File: config.mk
export PLATFORM = ihp-sg13g2
export DESIGN_NAME = screen_sequencer_flat
export DESIGN_NICKNAME = d
export VERILOG_FILES = /design/src/rtl/screen_sequencer_if.sv /design/src/rtl/screen_sequencer.sv /design/src/flat_wrapper.sv
export SDC_FILE = /design/constraint.sdc
export NUM_CORES = 1
export LEC_CHECK = 0
export BUFFER_PORTS_ARGS = -buffer_cell sg13g2_buf_2
export CAP_MARGIN = 15
export CORE_MARGIN = 18
export CORE_UTILIZATION = 48
export CTS_CLUSTER_DIAMETER = 120
export DETAILED_ROUTE_END_ITERATION = 6
export GPL_TIMING_DRIVEN = 0
export HOLD_SLACK_MARGIN = 0.05
export PLACE_DENSITY = 0.88
export SYNTH_ARGS = -nofsm -noshare
export SYNTH_HDL_FRONTEND = slang
export SYNTH_SLANG_ARGS = --single-unit
File: constraint.sdc
create_clock -name clk -period 1.19 [get_ports clk]
set_input_delay 0.1785 -clock clk [delete_from_list [all_inputs] [get_ports clk]]
set_output_delay 0.1785 -clock clk [all_outputs]
set_load 0.02 [all_outputs]
File: src/rtl/screen_sequencer_if.sv
// screen_sequencer_if
//   Groups the per-stage drawing-unit handshake and the merged pixel bus.
//   master: sequencer side (drives stage_go and the registered pixel bus,
//           receives stage completion and the per-stage pixel streams).
//   slave : drawing-unit / screen-mux side (the mirror image).
// Signals:
//   stage_go    [NUM_STAGES]          one-hot start pulse per stage
//   stage_done  [NUM_STAGES]          one-cycle completion pulse per stage
//   stage_x     [NUM_STAGES*X_W]      packed x, stage i at [i*X_W +: X_W]
//   stage_y     [NUM_STAGES*Y_W]      packed y
//   stage_color [NUM_STAGES*COLOR_W]  packed colour
//   stage_plot  [NUM_STAGES]          per-stage plot strobes
//   x, y, color, plot                 merged registered pixel output
interface screen_sequencer_if #(
  parameter int NUM_STAGES = 2,
  parameter int X_W        = 9,
  parameter int Y_W        = 8,
  parameter int COLOR_W    = 3
);
  logic [NUM_STAGES-1:0]         stage_go;
  logic [NUM_STAGES-1:0]         stage_done;
  logic [NUM_STAGES*X_W-1:0]     stage_x;
  logic [NUM_STAGES*Y_W-1:0]     stage_y;
  logic [NUM_STAGES*COLOR_W-1:0] stage_color;
  logic [NUM_STAGES-1:0]         stage_plot;
  logic [X_W-1:0]                x;
  logic [Y_W-1:0]                y;
  logic [COLOR_W-1:0]            color;
  logic                          plot;

  modport master (
    output stage_go, x, y, color, plot,
    input  stage_done, stage_x, stage_y, stage_color, stage_plot
  );

  modport slave (
    input  stage_go, x, y, color, plot,
    output stage_done, stage_x, stage_y, stage_color, stage_plot
  );
endinterface

File: src/rtl/screen_sequencer.sv
// screen_sequencer
//   Full-screen sequencer: on go, starts NUM_STAGES drawing units one after
//   another, muxes the active unit's pixel stream onto a registered plot bus,
//   then holds for HOLD_TICKS pulses of the 60 Hz tick before raising done.
//   done stays high until go drops, so a held go never re-triggers.
// Optional feature (macro SCREEN_SEQ_SKIP_EN): when defined, skip=1 in HOLD
//   ends the hold on the next edge (priority over tick). When undefined,
//   skip is ignored.
// Ports:
//   clk    system clock
//   reset  synchronous, active-high
//   go     level start request, sampled in IDLE
//   tick   one-cycle 60 Hz pulse
//   skip   early hold termination (SCREEN_SEQ_SKIP_EN only)
//   busy   high in RUN or HOLD
//   done   high in DONE
//   bus    screen_sequencer_if.master: stage handshakes and pixel bus
module screen_sequencer #(
  parameter int NUM_STAGES = 2,
  parameter int HOLD_TICKS = 30,
  parameter int X_W        = 9,
  parameter int Y_W        = 8,
  parameter int COLOR_W    = 3
) (
  input  logic clk,
  input  logic reset,
  input  logic go,
  input  logic tick,
  input  logic skip,
  output logic busy,
  output logic done,
  screen_sequencer_if.master bus
);

  localparam int IDX_W = (NUM_STAGES > 1) ? $clog2(NUM_STAGES) : 1;
  // Slot arrays are padded to a power of two so idx can never select
  // outside the array, whatever NUM_STAGES is.
  localparam int SLOTS = 1 << IDX_W;
  localparam int CNT_W = $clog2(HOLD_TICKS + 1);
  localparam logic [IDX_W-1:0] LAST_IDX = IDX_W'(NUM_STAGES - 1);
  localparam logic [CNT_W-1:0] LAST_CNT = CNT_W'(HOLD_TICKS - 1);

  typedef enum logic [1:0] {
    S_IDLE = 2'd0,
    S_RUN  = 2'd1,
    S_HOLD = 2'd2,
    S_DONE = 2'd3
  } state_t;

  state_t                state_reg, state_next;
  logic [IDX_W-1:0]      idx_reg, idx_next;
  logic [CNT_W-1:0]      cnt_reg, cnt_next;
  logic [NUM_STAGES-1:0] stage_go_reg, stage_go_next;
  logic [X_W-1:0]        x_reg;
  logic [Y_W-1:0]        y_reg;
  logic [COLOR_W-1:0]    color_reg;
  logic                  plot_reg;
  logic                  skip_hold;

  // Unpacked per-stage views of the packed input buses.
  logic [X_W-1:0]     x_arr     [SLOTS];
  logic [Y_W-1:0]     y_arr     [SLOTS];
  logic [COLOR_W-1:0] color_arr [SLOTS];
  logic               plot_arr  [SLOTS];
  logic               done_arr  [SLOTS];

  generate
    for (genvar gi = 0; gi < SLOTS; gi++) begin : g_slot
      if (gi < NUM_STAGES) begin : g_used
        assign x_arr[gi]     = bus.stage_x[gi*X_W +: X_W];
        assign y_arr[gi]     = bus.stage_y[gi*Y_W +: Y_W];
        assign color_arr[gi] = bus.stage_color[gi*COLOR_W +: COLOR_W];
        assign plot_arr[gi]  = bus.stage_plot[gi];
        assign done_arr[gi]  = bus.stage_done[gi];
      end else begin : g_pad
        assign x_arr[gi]     = '0;
        assign y_arr[gi]     = '0;
        assign color_arr[gi] = '0;
        assign plot_arr[gi]  = 1'b0;
        assign done_arr[gi]  = 1'b0;
      end
    end
  endgenerate

`ifdef SCREEN_SEQ_SKIP_EN
  assign skip_hold = skip;
`else
  logic unused_skip;
  assign unused_skip = skip;
  assign skip_hold   = 1'b0;
`endif

  // Next-state logic. Only the active stage's done bit is looked at, so
  // stray completion pulses from other stages fall through.
  always_comb begin
    state_next    = state_reg;
    idx_next      = idx_reg;
    cnt_next      = cnt_reg;
    stage_go_next = '0;
    unique case (state_reg)
      S_IDLE: begin
        if (go) begin
          state_next    = S_RUN;
          idx_next      = '0;
          stage_go_next = NUM_STAGES'(1);
        end
      end
      S_RUN: begin
        if (done_arr[idx_reg]) begin
          if (idx_reg == LAST_IDX) begin
            state_next = S_HOLD;
            cnt_next   = '0;
          end else begin
            idx_next      = idx_reg + IDX_W'(1);
            stage_go_next = NUM_STAGES'(1) << (idx_reg + IDX_W'(1));
          end
        end
      end
      S_HOLD: begin
        if (skip_hold) begin
          state_next = S_DONE;
        end else if (tick) begin
          if (cnt_reg == LAST_CNT) begin
            state_next = S_DONE;
          end else begin
            cnt_next = cnt_reg + CNT_W'(1);
          end
        end
      end
      S_DONE: begin
        if (!go) begin
          state_next = S_IDLE;
        end
      end
      default: state_next = S_IDLE;
    endcase
  end

  always_ff @(posedge clk) begin
    if (reset) begin
      state_reg    <= S_IDLE;
      idx_reg      <= '0;
      cnt_reg      <= '0;
      stage_go_reg <= '0;
    end else begin
      state_reg    <= state_next;
      idx_reg      <= idx_next;
      cnt_reg      <= cnt_next;
      stage_go_reg <= stage_go_next;
    end
  end

  // Pixel mux uses the current idx, so on a hand-off cycle the outgoing
  // stage's last pixel still goes out. Outside RUN coordinates hold.
  always_ff @(posedge clk) begin
    if (reset) begin
      x_reg     <= '0;
      y_reg     <= '0;
      color_reg <= '0;
      plot_reg  <= 1'b0;
    end else if (state_reg == S_RUN) begin
      x_reg     <= x_arr[idx_reg];
      y_reg     <= y_arr[idx_reg];
      color_reg <= color_arr[idx_reg];
      plot_reg  <= plot_arr[idx_reg];
    end else begin
      plot_reg  <= 1'b0;
    end
  end

  assign bus.stage_go = stage_go_reg;
  assign bus.x        = x_reg;
  assign bus.y        = y_reg;
  assign bus.color    = color_reg;
  assign bus.plot     = plot_reg;
  assign busy         = (state_reg == S_RUN) || (state_reg == S_HOLD);
  assign done         = (state_reg == S_DONE);

endmodule

File: src/flat_wrapper.sv
// flat-port wrapper written by rule: the top's interface ports become plain ports
module screen_sequencer_flat 
#(
  parameter int NUM_STAGES = 2,
  parameter int HOLD_TICKS = 30,
  parameter int X_W        = 9,
  parameter int Y_W        = 8,
  parameter int COLOR_W    = 3
)
  (clk, reset, go, tick, skip, busy, done, bus_stage_go, bus_x, bus_y, bus_color, bus_plot, bus_stage_done, bus_stage_x, bus_stage_y, bus_stage_color, bus_stage_plot);
  screen_sequencer_if #(.NUM_STAGES(NUM_STAGES), .X_W(X_W), .Y_W(Y_W), .COLOR_W(COLOR_W)) bus_i ();
  input  logic clk;
  input  logic reset;
  input  logic go;
  input  logic tick;
  input  logic skip;
  output logic busy;
  output logic done;
  output wire logic [$bits(bus_i.stage_go)-1:0] bus_stage_go;
  output wire logic [$bits(bus_i.x)-1:0] bus_x;
  output wire logic [$bits(bus_i.y)-1:0] bus_y;
  output wire logic [$bits(bus_i.color)-1:0] bus_color;
  output wire logic [$bits(bus_i.plot)-1:0] bus_plot;
  input wire logic [$bits(bus_i.stage_done)-1:0] bus_stage_done;
  input wire logic [$bits(bus_i.stage_x)-1:0] bus_stage_x;
  input wire logic [$bits(bus_i.stage_y)-1:0] bus_stage_y;
  input wire logic [$bits(bus_i.stage_color)-1:0] bus_stage_color;
  input wire logic [$bits(bus_i.stage_plot)-1:0] bus_stage_plot;
  assign bus_stage_go = bus_i.stage_go;
  assign bus_x = bus_i.x;
  assign bus_y = bus_i.y;
  assign bus_color = bus_i.color;
  assign bus_plot = bus_i.plot;
  assign bus_i.stage_done = bus_stage_done;
  assign bus_i.stage_x = bus_stage_x;
  assign bus_i.stage_y = bus_stage_y;
  assign bus_i.stage_color = bus_stage_color;
  assign bus_i.stage_plot = bus_stage_plot;
  screen_sequencer #(.NUM_STAGES(NUM_STAGES), .HOLD_TICKS(HOLD_TICKS), .X_W(X_W), .Y_W(Y_W), .COLOR_W(COLOR_W)) u_core (.clk(clk), .reset(reset), .go(go), .tick(tick), .skip(skip), .busy(busy), .done(done), .bus(bus_i));
endmodule
==> flow_summary.yaml, run 1 <==
outcome:
  status: "finished clean"
floorplan:
  die_h_um: 116
  num_rows: 20
  initial_core_util_pct: 51.0
  die-width_um: 116
  core_um2: 5990
  io_pins: 74
  nWellTaps: 0
  die-area_um2: 13400
synth:
  syn_area_per_cell_um2: 16.5
  ys_top_cells_by_area: "dfrbpq_1, mux2_1, nor2_1"
  syn_area_um2: 3050
  ys_ff_latch: 31
  yosys_warnings: 1
  synth_comb_area_leader: "simple AND/OR/NAND/NOR gates"
  yosys.area.top_type: "dfrbpq_1"
  synth_compound_area_share_pct: 5.11
  synth-xor-area-share_pct: 0
  synth_top_area_share_pct: 49.7
  ys_seq_area_share_pct: 49.7
  yosys.area_share.simple_pct: 26.9
  synthMuxAreaShare_pct: 12.5
  synth_cell_types: 26
  syn_inst: 185
critical_path:
  crit_slowest_cell: "dfrbpq_2"
  cp_max_fo: 8
  rr_worst_depth: 6
  crit_top_cell: "buf_2"
  rr_startpoint: "u_core.state_reg[1]"
  cp-end-kind: "primary output"
  rr_endpoint: "u_core.cnt_reg[1]"
  cp_cell_sequence: "nand2b_1 > buf_4 > buf_2 > buf_8 > nand2_1 > buf_2"
  crit_required_ps: 1010
  critPathArrivalTime_ps: 940
  critical-path-max-stage-delay_ps: 200
  r2r_slack_ps: 90
  startpoint_type: "flip-flop"
  criticalPathCategory: "flip-flop to primary output"
layout:
  drive_gt1_share_pct: 31.7
  area_growth_pct: 36.9
  nFillCells: 300
  final_nets: 359
  largest_reg_flops: 9
  n_antenna_cell: 0
  layoutNonFillerInstCount: 309
power_and_ir_drop:
  peakVddDrop_v: 0.00678
  p_leak_uw: 0.137
  powerDensity_nw_per_um2: 569
sta:
  rsz0062_at_grt: "true"
  worst_pin_slew_ps: 228
  fin_crit_sh_pct: 94.1
  fin_crit_ps: 1120
  slew-limit-headroom_pct: 90.9
  hold_viol: 0
  drv_fanout: 0
  final_max_slew_viol_count: 0
  setup_violations: 0
  whs_ps: 152
  clock_skew_ps: 3.12
  max_freq_ghz: 0.893
grt:
  grt_pass1_wl_um: 10300
  antenna_found_initial: 0
  grt_usage_pct: 7.03
  grt_max_degree: 9
  grt_pass1_vias: 1589
  overflow: 0
min_path:
  hold_path_class: "primary input to flip-flop"
  hp-start: "bus_stage_done[0]"
  holdPathStages: 3
  hold-path-endpoint: "u_core.bus.stage_go[1]"
clocking:
  cts_made_buffers: 9
  clockBufferDepth: 2
  cts_tree: "done"
  clkSinkCount: 31
  clock_latency_ps: 210
  h-tree-depth: 3
  clk_pin_slew_ps: 40
  root_buffer: "buf_4"
drt:
  wl_um: 6640
  drc: 0
  ant_nets: 0
  vias_per_cell: 5.11
  dr.pass1.iters: 4
  vias: 1579
  drt-initial-drc-count: 87
  routedWlPerCell_um: 21.5
placement:
  io_buffers: 72
  dp_cells: 297
  dp_hpwl_um: 5400
  gp_congestion: 0.540
flow_run:
  cap_violations: 0
## how the worst max path moves through the flow
| stage | from | endpoint | slack (ps) | cells after the start |
|---|---|---|---|---|
| detailed placement | u_core.state_reg[1] | u_core.bus.y[7] | 70 | 7 |
| global route | u_core.state_reg[1] | busy | -10 | 6 |
| floorplan | u_core.state_reg[1] | u_core.cnt_reg[1] | 340 | 5 |
| finish | u_core.state_reg[1] | busy | 70 | 6 |
| CTS | u_core.state_reg[1] | busy | 20 | 6 |
| global placement | u_core.state_reg[0] | busy | 250 | 5 |
## cells in the mapped netlist
cell and n:
and3_1 1, nor2b_1 3, dfrbpq_1 31, or3_1 1, nand2b_1 5, a221oi_1 1, buf_4 1, or2_1 1
buf_1 3, nand3b_1 2, nor2_1 46, a21oi_2 1, nor3_1 25, o21ai_1 8, mux2_1 21, nor4_1 1
nand3_1 2, buf_8 2, nand4_1 2, nand2_1 4, inv_1 6, and2_1 4, a21oi_1 6, or2_2 1
buf_2 6, tiehi 1
## layout make-up
class | count | area [um^2] | area share (%)
inverters | 6 | 32.7 | 0.781
plain buffers | 12 | 143 | 3.43
flip-flops and latches | 31 | 1520 | 36.4
tie cells | 31 | 225 | 5.38
repair buffers | 84 | 760 | 18.2
multi-input cells | 135 | 1360 | 32.6
clock inverters | 1 | 5.44 | 0.130
clock buffers | 9 | 131 | 3.13
## worst max-delay path, delay by kind of cell (launching register included)
| kind | cells | cell delay, ps |
|---|---|---|
| flops | 1 | 200 |
| simple gates | 2 | 130 |
| buf+inv | 4 | 400 |
## what timing repair did
action,CTS,global route
hold endpoints to repair,0,0
cloned,0,0
endpoints found under the setup margin,1,9
hold buffers,0,0
gates resized for setup,4,5
setup buffers,0,2
## metrics by stage
| stage | util, % | area [um^2] | total power (uW) | worst slack, ps | TNS [ps] |
|---|---|---|---|---|---|
| global route | 69.8 | 4180 | 2470 | -14.3 | -14.3 |
| CTS | 69.3 | 4150 | 2390 | 17.7 | 0 |
| finish | 69.8 | 4180 | 2380 | 69.7 | 0 |
| floorplan | - | 3270 | 1710 | 340 | 0 |
| global placement | 65.5 | 3920 | 1850 | 246 | 0 |
| detailed placement | 66.8 | 4000 | 1860 | 66.8 | 0 |
## cell families (layout without fill, tap and decap cells)
kind of cell / count (synthesis) / count (layout)
AO/OA/AOI/OAI: 16 / 16
buffers and inverters: 18 / 112
flip-flops: 31 / 31
multiplexers: 21 / 21
other: 1 / 31
AND/OR/NAND/NOR: 98 / 98
## layer usage
metal   part of all wire, %  routed length [um]  track usage [%]  up-vias
Metal1                    -                   -                -      864
Metal3                   41                2730             10.3       28
Metal5                    0                   0                0        -
Metal2                   57                3780             18.9      687
Metal4                  2.0                 132                0        0
## placed cells by master (no fill, tap or decap), drive strengths merged, types with 2 or more instances in the layout
cell type  Yosys  layout
nand2b         5       5
mux2          21      21
inv            6       7
dfrbpq        31      31
or2            2       2
and2           4       4
o21ai          8       8
buf           12     105
tiehi          1      31
nand3          2       2
nor3          25      25
nor2          46      46
a21oi          7       7
nand4          2       2
nand3b         2       2
nor2b          3       3
nand2          4       4
## power breakdown
group	internal (uW)	switching [uW]
registers	1490	20.1
logic	172	176
clock network	278	242
Power figures use the tool's default switching activity.
==> run 2: changes to the inputs <==
- CORE_ASPECT_RATIO: not set -> 0.8
==> run 2 against run 1 <==
Compared with the run above: wire length is 0.38% higher; final cell count fell by 0.32%; highest routed layer unchanged; clock power down 1%; fmax increased by 2.1%; hold slack improved by 1.0 ps; power about the same; flip-flop and latch count stayed put.
==> flow_summary.yaml, run 2 (same netlist as run 1, synthesis figures left out) <==
floorplan:
  core_um2: 6040
  io_pins: 74
  initial_core_util_pct: 50.5
  die-width_um: 125
  num_rows: 18
  die-area_um2: 13400
  nWellTaps: 0
  die_h_um: 107
sta:
  hold_viol: 0
  slew-limit-headroom_pct: 90.9
  rsz0062_at_grt: "false"
  fin_setup_tns_ps: 0
  worst_pin_slew_ps: 228
  worst_slack_ps: 92.3
  fin_crit_ps: 1100
  max_freq_ghz: 0.911
  clock_skew_ps: 4.94
  whs_ps: 153
  fin_crit_sh_pct: 92.2
  setup_violations: 0
  final_max_slew_viol_count: 0
  drv_fanout: 0
critical_path:
  critPathArrivalTime_ps: 920
  startpoint_type: "flip-flop"
  criticalPathCategory: "flip-flop to primary output"
  rr_startpoint: "u_core.idx_reg"
  rr_endpoint: "u_core.bus.x[6]"
  path_buf_inv: 4
  critical-path-max-stage-delay_ps: 200
  cp-end-kind: "primary output"
  rr_worst_depth: 6
  cp_cell_sequence: "nand2b_1 > buf_4 > buf_8 > buf_8 > nand2_1 > buf_2"
  cp_top_family: "buffers and inverters"
  crit_top_cell: "buf_8"
  cp_max_fo: 8
  r2r_slack_ps: 170
  crit_required_ps: 1010
  crit_slowest_cell: "dfrbpq_1"
outcome:
  status: "finished clean"
layout:
  n_antenna_cell: 0
  mostFrequentLayoutCell: "buf_2"
  area_growth_pct: 37.3
  nFillCells: 304
  fin_util_pct: 69.4
  largest_reg_flops: 9
  final_cell_mix: "buf_2, nor2_1, tiehi, dfrbpq_1, nor3_1"
  drive_gt1_share_pct: 31.8
  final_nets: 358
power_and_ir_drop:
  p_comb_share_pct: 14.7
  power_switching_uw: 434
  powerDensity_nw_per_um2: 567
  power_frac_clock_pct: 21.7
  power_frac_seq_pct: 63.7
  peakVddDrop_v: 0.0106
  p_leak_uw: 0.140
  p_int_uw: 1940
  swShare_pct: 18.2
  power_uw: 2380
drt:
  wl_um: 6670
  vias: 1534
  ant_nets: 0
  drt-initial-drc-count: 59
  vias_per_cell: 4.98
  routedWlPerCell_um: 21.6
  drc: 0
  dr.pass1.iters: 4
placement:
  dp_hpwl_um: 5480
  gp_congestion: 0.545
  dp_worst_setup_slack_ps: 71.6
  io_buffers: 72
clocking:
  clkSinkCount: 31
  h-tree-depth: 3
  cts_tree: "done"
  clockBufferDepth: 2
  holdBufCountCts: 0
  cts_made_buffers: 9
  clock_latency_ps: 210
  clk_pin_slew_ps: 40
  root_buffer: "buf_4"
min_path:
  hold_path_class: "primary input to flip-flop"
  hp-start: "bus_stage_done[0]"
  hold-path-endpoint: "u_core.bus.stage_go[1]"
  holdPathStages: 3
grt:
  grt_usage_pct: 6.96
  grt_max_degree: 9
  overflow: 0
  antenna_found_initial: 0
  grt_pass1_wl_um: 10100
  grt_pass1_vias: 1626
flow_run:
  cap_violations: 0
[run 2: worst max-delay path by stage]
stage	slack, ps	start	cells past startpoint	endpoint
after global placement	250	u_core.state_reg[0]	5	busy
after CTS	10	u_core.state_reg[1]	6	busy
after global routing	20	u_core.state_reg[1]	6	busy
after floorplan	340	u_core.state_reg[1]	5	u_core.cnt_reg[1]
final	90	u_core.state_reg[1]	6	busy
after detailed placement	70	u_core.state_reg[1]	6	u_core.cnt_reg[1]
[run 2: what timing repair did]
item | 4_1_cts | 5_1_grt
setup endpoints to repair | 1 | 14
endpoints found under the hold margin | 0 | 0
resized for setup | 4 | 5
pin swaps | 0 | 1
setup buffers | 0 | 1
[run 2: worst register-to-register path, stage delays in order, from the launching register on]
cell	delay (ps)
dfrbpq_1	190
buf_8	90
buf_4	90
buf_1	210
mux2_1	210
nor2_1	60
nor3_1	40
[run 2: final cells by class]
type	count	area (um^2)	share of cell area [%]
Buffer	12	158	3.77
Clock buffer	9	131	3.12
Clock inverter	1	5.44	0.130
Inverter	6	32.7	0.779
Multi-Input combinational cell	135	1360	32.4
Sequential cell	31	1520	36.3
Tie cell	31	225	5.37
Timing Repair Buffer	83	762	18.2
[run 2: power by group through the flow]
stage	clock network (uW)	logic, uW	registers (uW)
2_1_floorplan	0	157	1560
3_3_place_gp	0	319	1520
3_5_place_dp	0	336	1530
4_1_cts	529	341	1510
5_1_grt	578	381	1520
6_report	515	348	1510
[run 2: per-stage QoR]
stage                     area, um^2  instances
after CTS                       4150        307
after global routing            4190        308
after floorplan                 3270        215
final                           4190        308
after global placement          3920        287
after detailed placement        4000        297
[run 2: routing by layer]
layer	share of wire (%)	global-route usage (%)	wire length (um)	up-vias
Metal5	0	0	0	-
Metal3	44	11.1	2960	28
Metal4	1.8	0	120	0
Metal1	-	-	-	862
Metal2	54	17.8	3590	644
==> run 3: changes to the inputs <==
- GPL_TIMING_DRIVEN: 0 -> not set
- PLACE_DENSITY: 0.88 -> 0.79
- SETUP_SLACK_MARGIN: not set -> 0.15
==> run 3 against run 2 <==
Compared with the run above: final area shrank 2.0%; critical path depth decreased by 2; non-clock buffer count stayed put; count of clock-buffer cells in the layout unchanged; power fell by 0.63%; hold slack got worse by 15 ps; utilization shrank 1.4 points; first-iteration DRC count up 44%; setup slack improved by 120 ps; largest power group unchanged; wire length down 4.8%.
==> flow_summary.yaml, run 3 (same netlist as run 1, synthesis figures left out) <==
sta:
  fin_crit_ps: 975
  drv_fanout: 0
  setup_violations: 0
  worst_pin_slew_ps: 223
  slew-limit-headroom_pct: 91.1
  fin_crit_sh_pct: 81.9
  clock_skew_ps: 3.63
  final_max_slew_viol_count: 0
  worst_slack_ps: 215
  hold_viol: 0
  max_freq_ghz: 1.03
  fin_setup_tns_ps: 0
  rsz0062_at_grt: "false"
floorplan:
  initial_core_util_pct: 50.5
  num_rows: 18
  die-width_um: 125
  die_h_um: 107
  nWellTaps: 0
  core_um2: 6040
  io_pins: 74
  die-area_um2: 13400
drt:
  vias: 1512
  ant_nets: 0
  metal3_wirelength_um: 2780
  routedWlPerCell_um: 20.6
  wl_metal2_um: 3530
  vias_per_cell: 4.91
  drc: 0
  wl_um: 6350
  dr.pass1.iters: 4
  wl_metal4_um: 34
  drt-initial-drc-count: 85
clocking:
  holdBufCountCts: 0
  clockBufferDepth: 2
  root_buffer: "buf_4"
  clock_latency_ps: 220
  h-tree-depth: 3
  cts_made_buffers: 9
  cts_tree: "done"
  clk_pin_slew_ps: 40
  clkSinkCount: 31
grt:
  overflow: 0
  grt_max_degree: 9
  antenna_found_initial: 0
  grt_pass1_vias: 1687
  grt_usage_pct: 6.86
  grt_pass1_wl_um: 10100
critical_path:
  cp-end-kind: "primary output"
  cp_cell_sequence: "buf_1 > nand2b_1 > nand2_1 > buf_2"
  startpoint_type: "flip-flop"
  criticalPathCategory: "flip-flop to primary output"
  critPathArrivalTime_ps: 800
  crit_slowest_cell: "dfrbpq_2"
  critical-path-max-stage-delay_ps: 230
  crit_required_ps: 1010
  cp_max_fo: 8
placement:
  gp_congestion: 0.533
  dp_cells: 293
  dp_hpwl_um: 5280
  dp_worst_setup_slack_ps: 135
  io_buffers: 72
layout:
  n_antenna_cell: 0
  area_growth_pct: 34.5
  final_cell_mix: "buf_2, nor2_1, tiehi, dfrbpq_1, nor3_1"
  final_nets: 358
  drive_gt1_share_pct: 28.9
  mostFrequentLayoutCell: "buf_2"
  largest_reg_flops: 9
  layoutNonFillerInstCount: 308
power_and_ir_drop:
  p_leak_uw: 0.139
  powerDensity_nw_per_um2: 575
  peakVddDrop_v: 0.00307
min_path:
  hold_path_class: "primary input to flip-flop"
outcome:
  status: "finished clean"
flow_run:
  cap_violations: 0
[run 3: what timing repair did]
| action | in CTS | in global routing |
|---|---|---|
| setup endpoints to repair | 12 | 10 |
| setup buffers | 0 | 5 |
| resized for setup | 3 | 2 |
| pin swaps | 0 | 1 |
| hold endpoints to repair | 0 | 0 |
[run 3: area by class of cell]
class                      count  area (um^2)
multi-input combinational    135         1370
clock buffer                   9          131
sequential                    31         1520
clock inverter                 1         5.44
tie                           31          225
fill                         323         1940
inverter                       6         32.7
timing repair buffer          95          824
[run 3: worst paths after layout]
kind	startpoint	endpoint	slack [ps]	cells after the start
worst min-delay path	reset	u_core.cnt_reg[2]	140	2
worst min register to register	u_core.bus.y[3]	u_core.bus.y[3]	310	2
worst max register to register	u_core.state_reg[0]	u_core.cnt_reg[1]	250	4
worst max-delay path	u_core.state_reg[1]	busy	220	4
[run 3: worst max-delay path: cells and delay by family, from the launching register on]
family,cells,cell delay (ps)
DFF,1,230
buffers and inverters,2,200
and+or+nand+nor,2,140
[run 3: stage by stage]
step / utilization (%) / cell area, um^2 / total power (uW) / hold slack (ps)
floorplan: - / 3270 / 1710 / 283
global placement: 64.9 / 3920 / 1840 / 300
detailed placement: 64.9 / 3920 / 1850 / 304
CTS: 67.2 / 4060 / 2370 / 134
global route: 68.0 / 4110 / 2450 / 130
finish: 68.0 / 4110 / 2360 / 138
[run 3: metal layers]
metal	up-vias	GRT usage [%]	part of all wire [%]
Metal1	864	-	-
Metal2	638	17.6	56
Metal3	10	10.8	44
Metal4	0	0	0.54
Metal5	-	0	0
[run 3: report_power, final]
group	internal, uW	switching (uW)
logic	157	166
clock network	278	246
registers	1490	24.1
total	1930	436
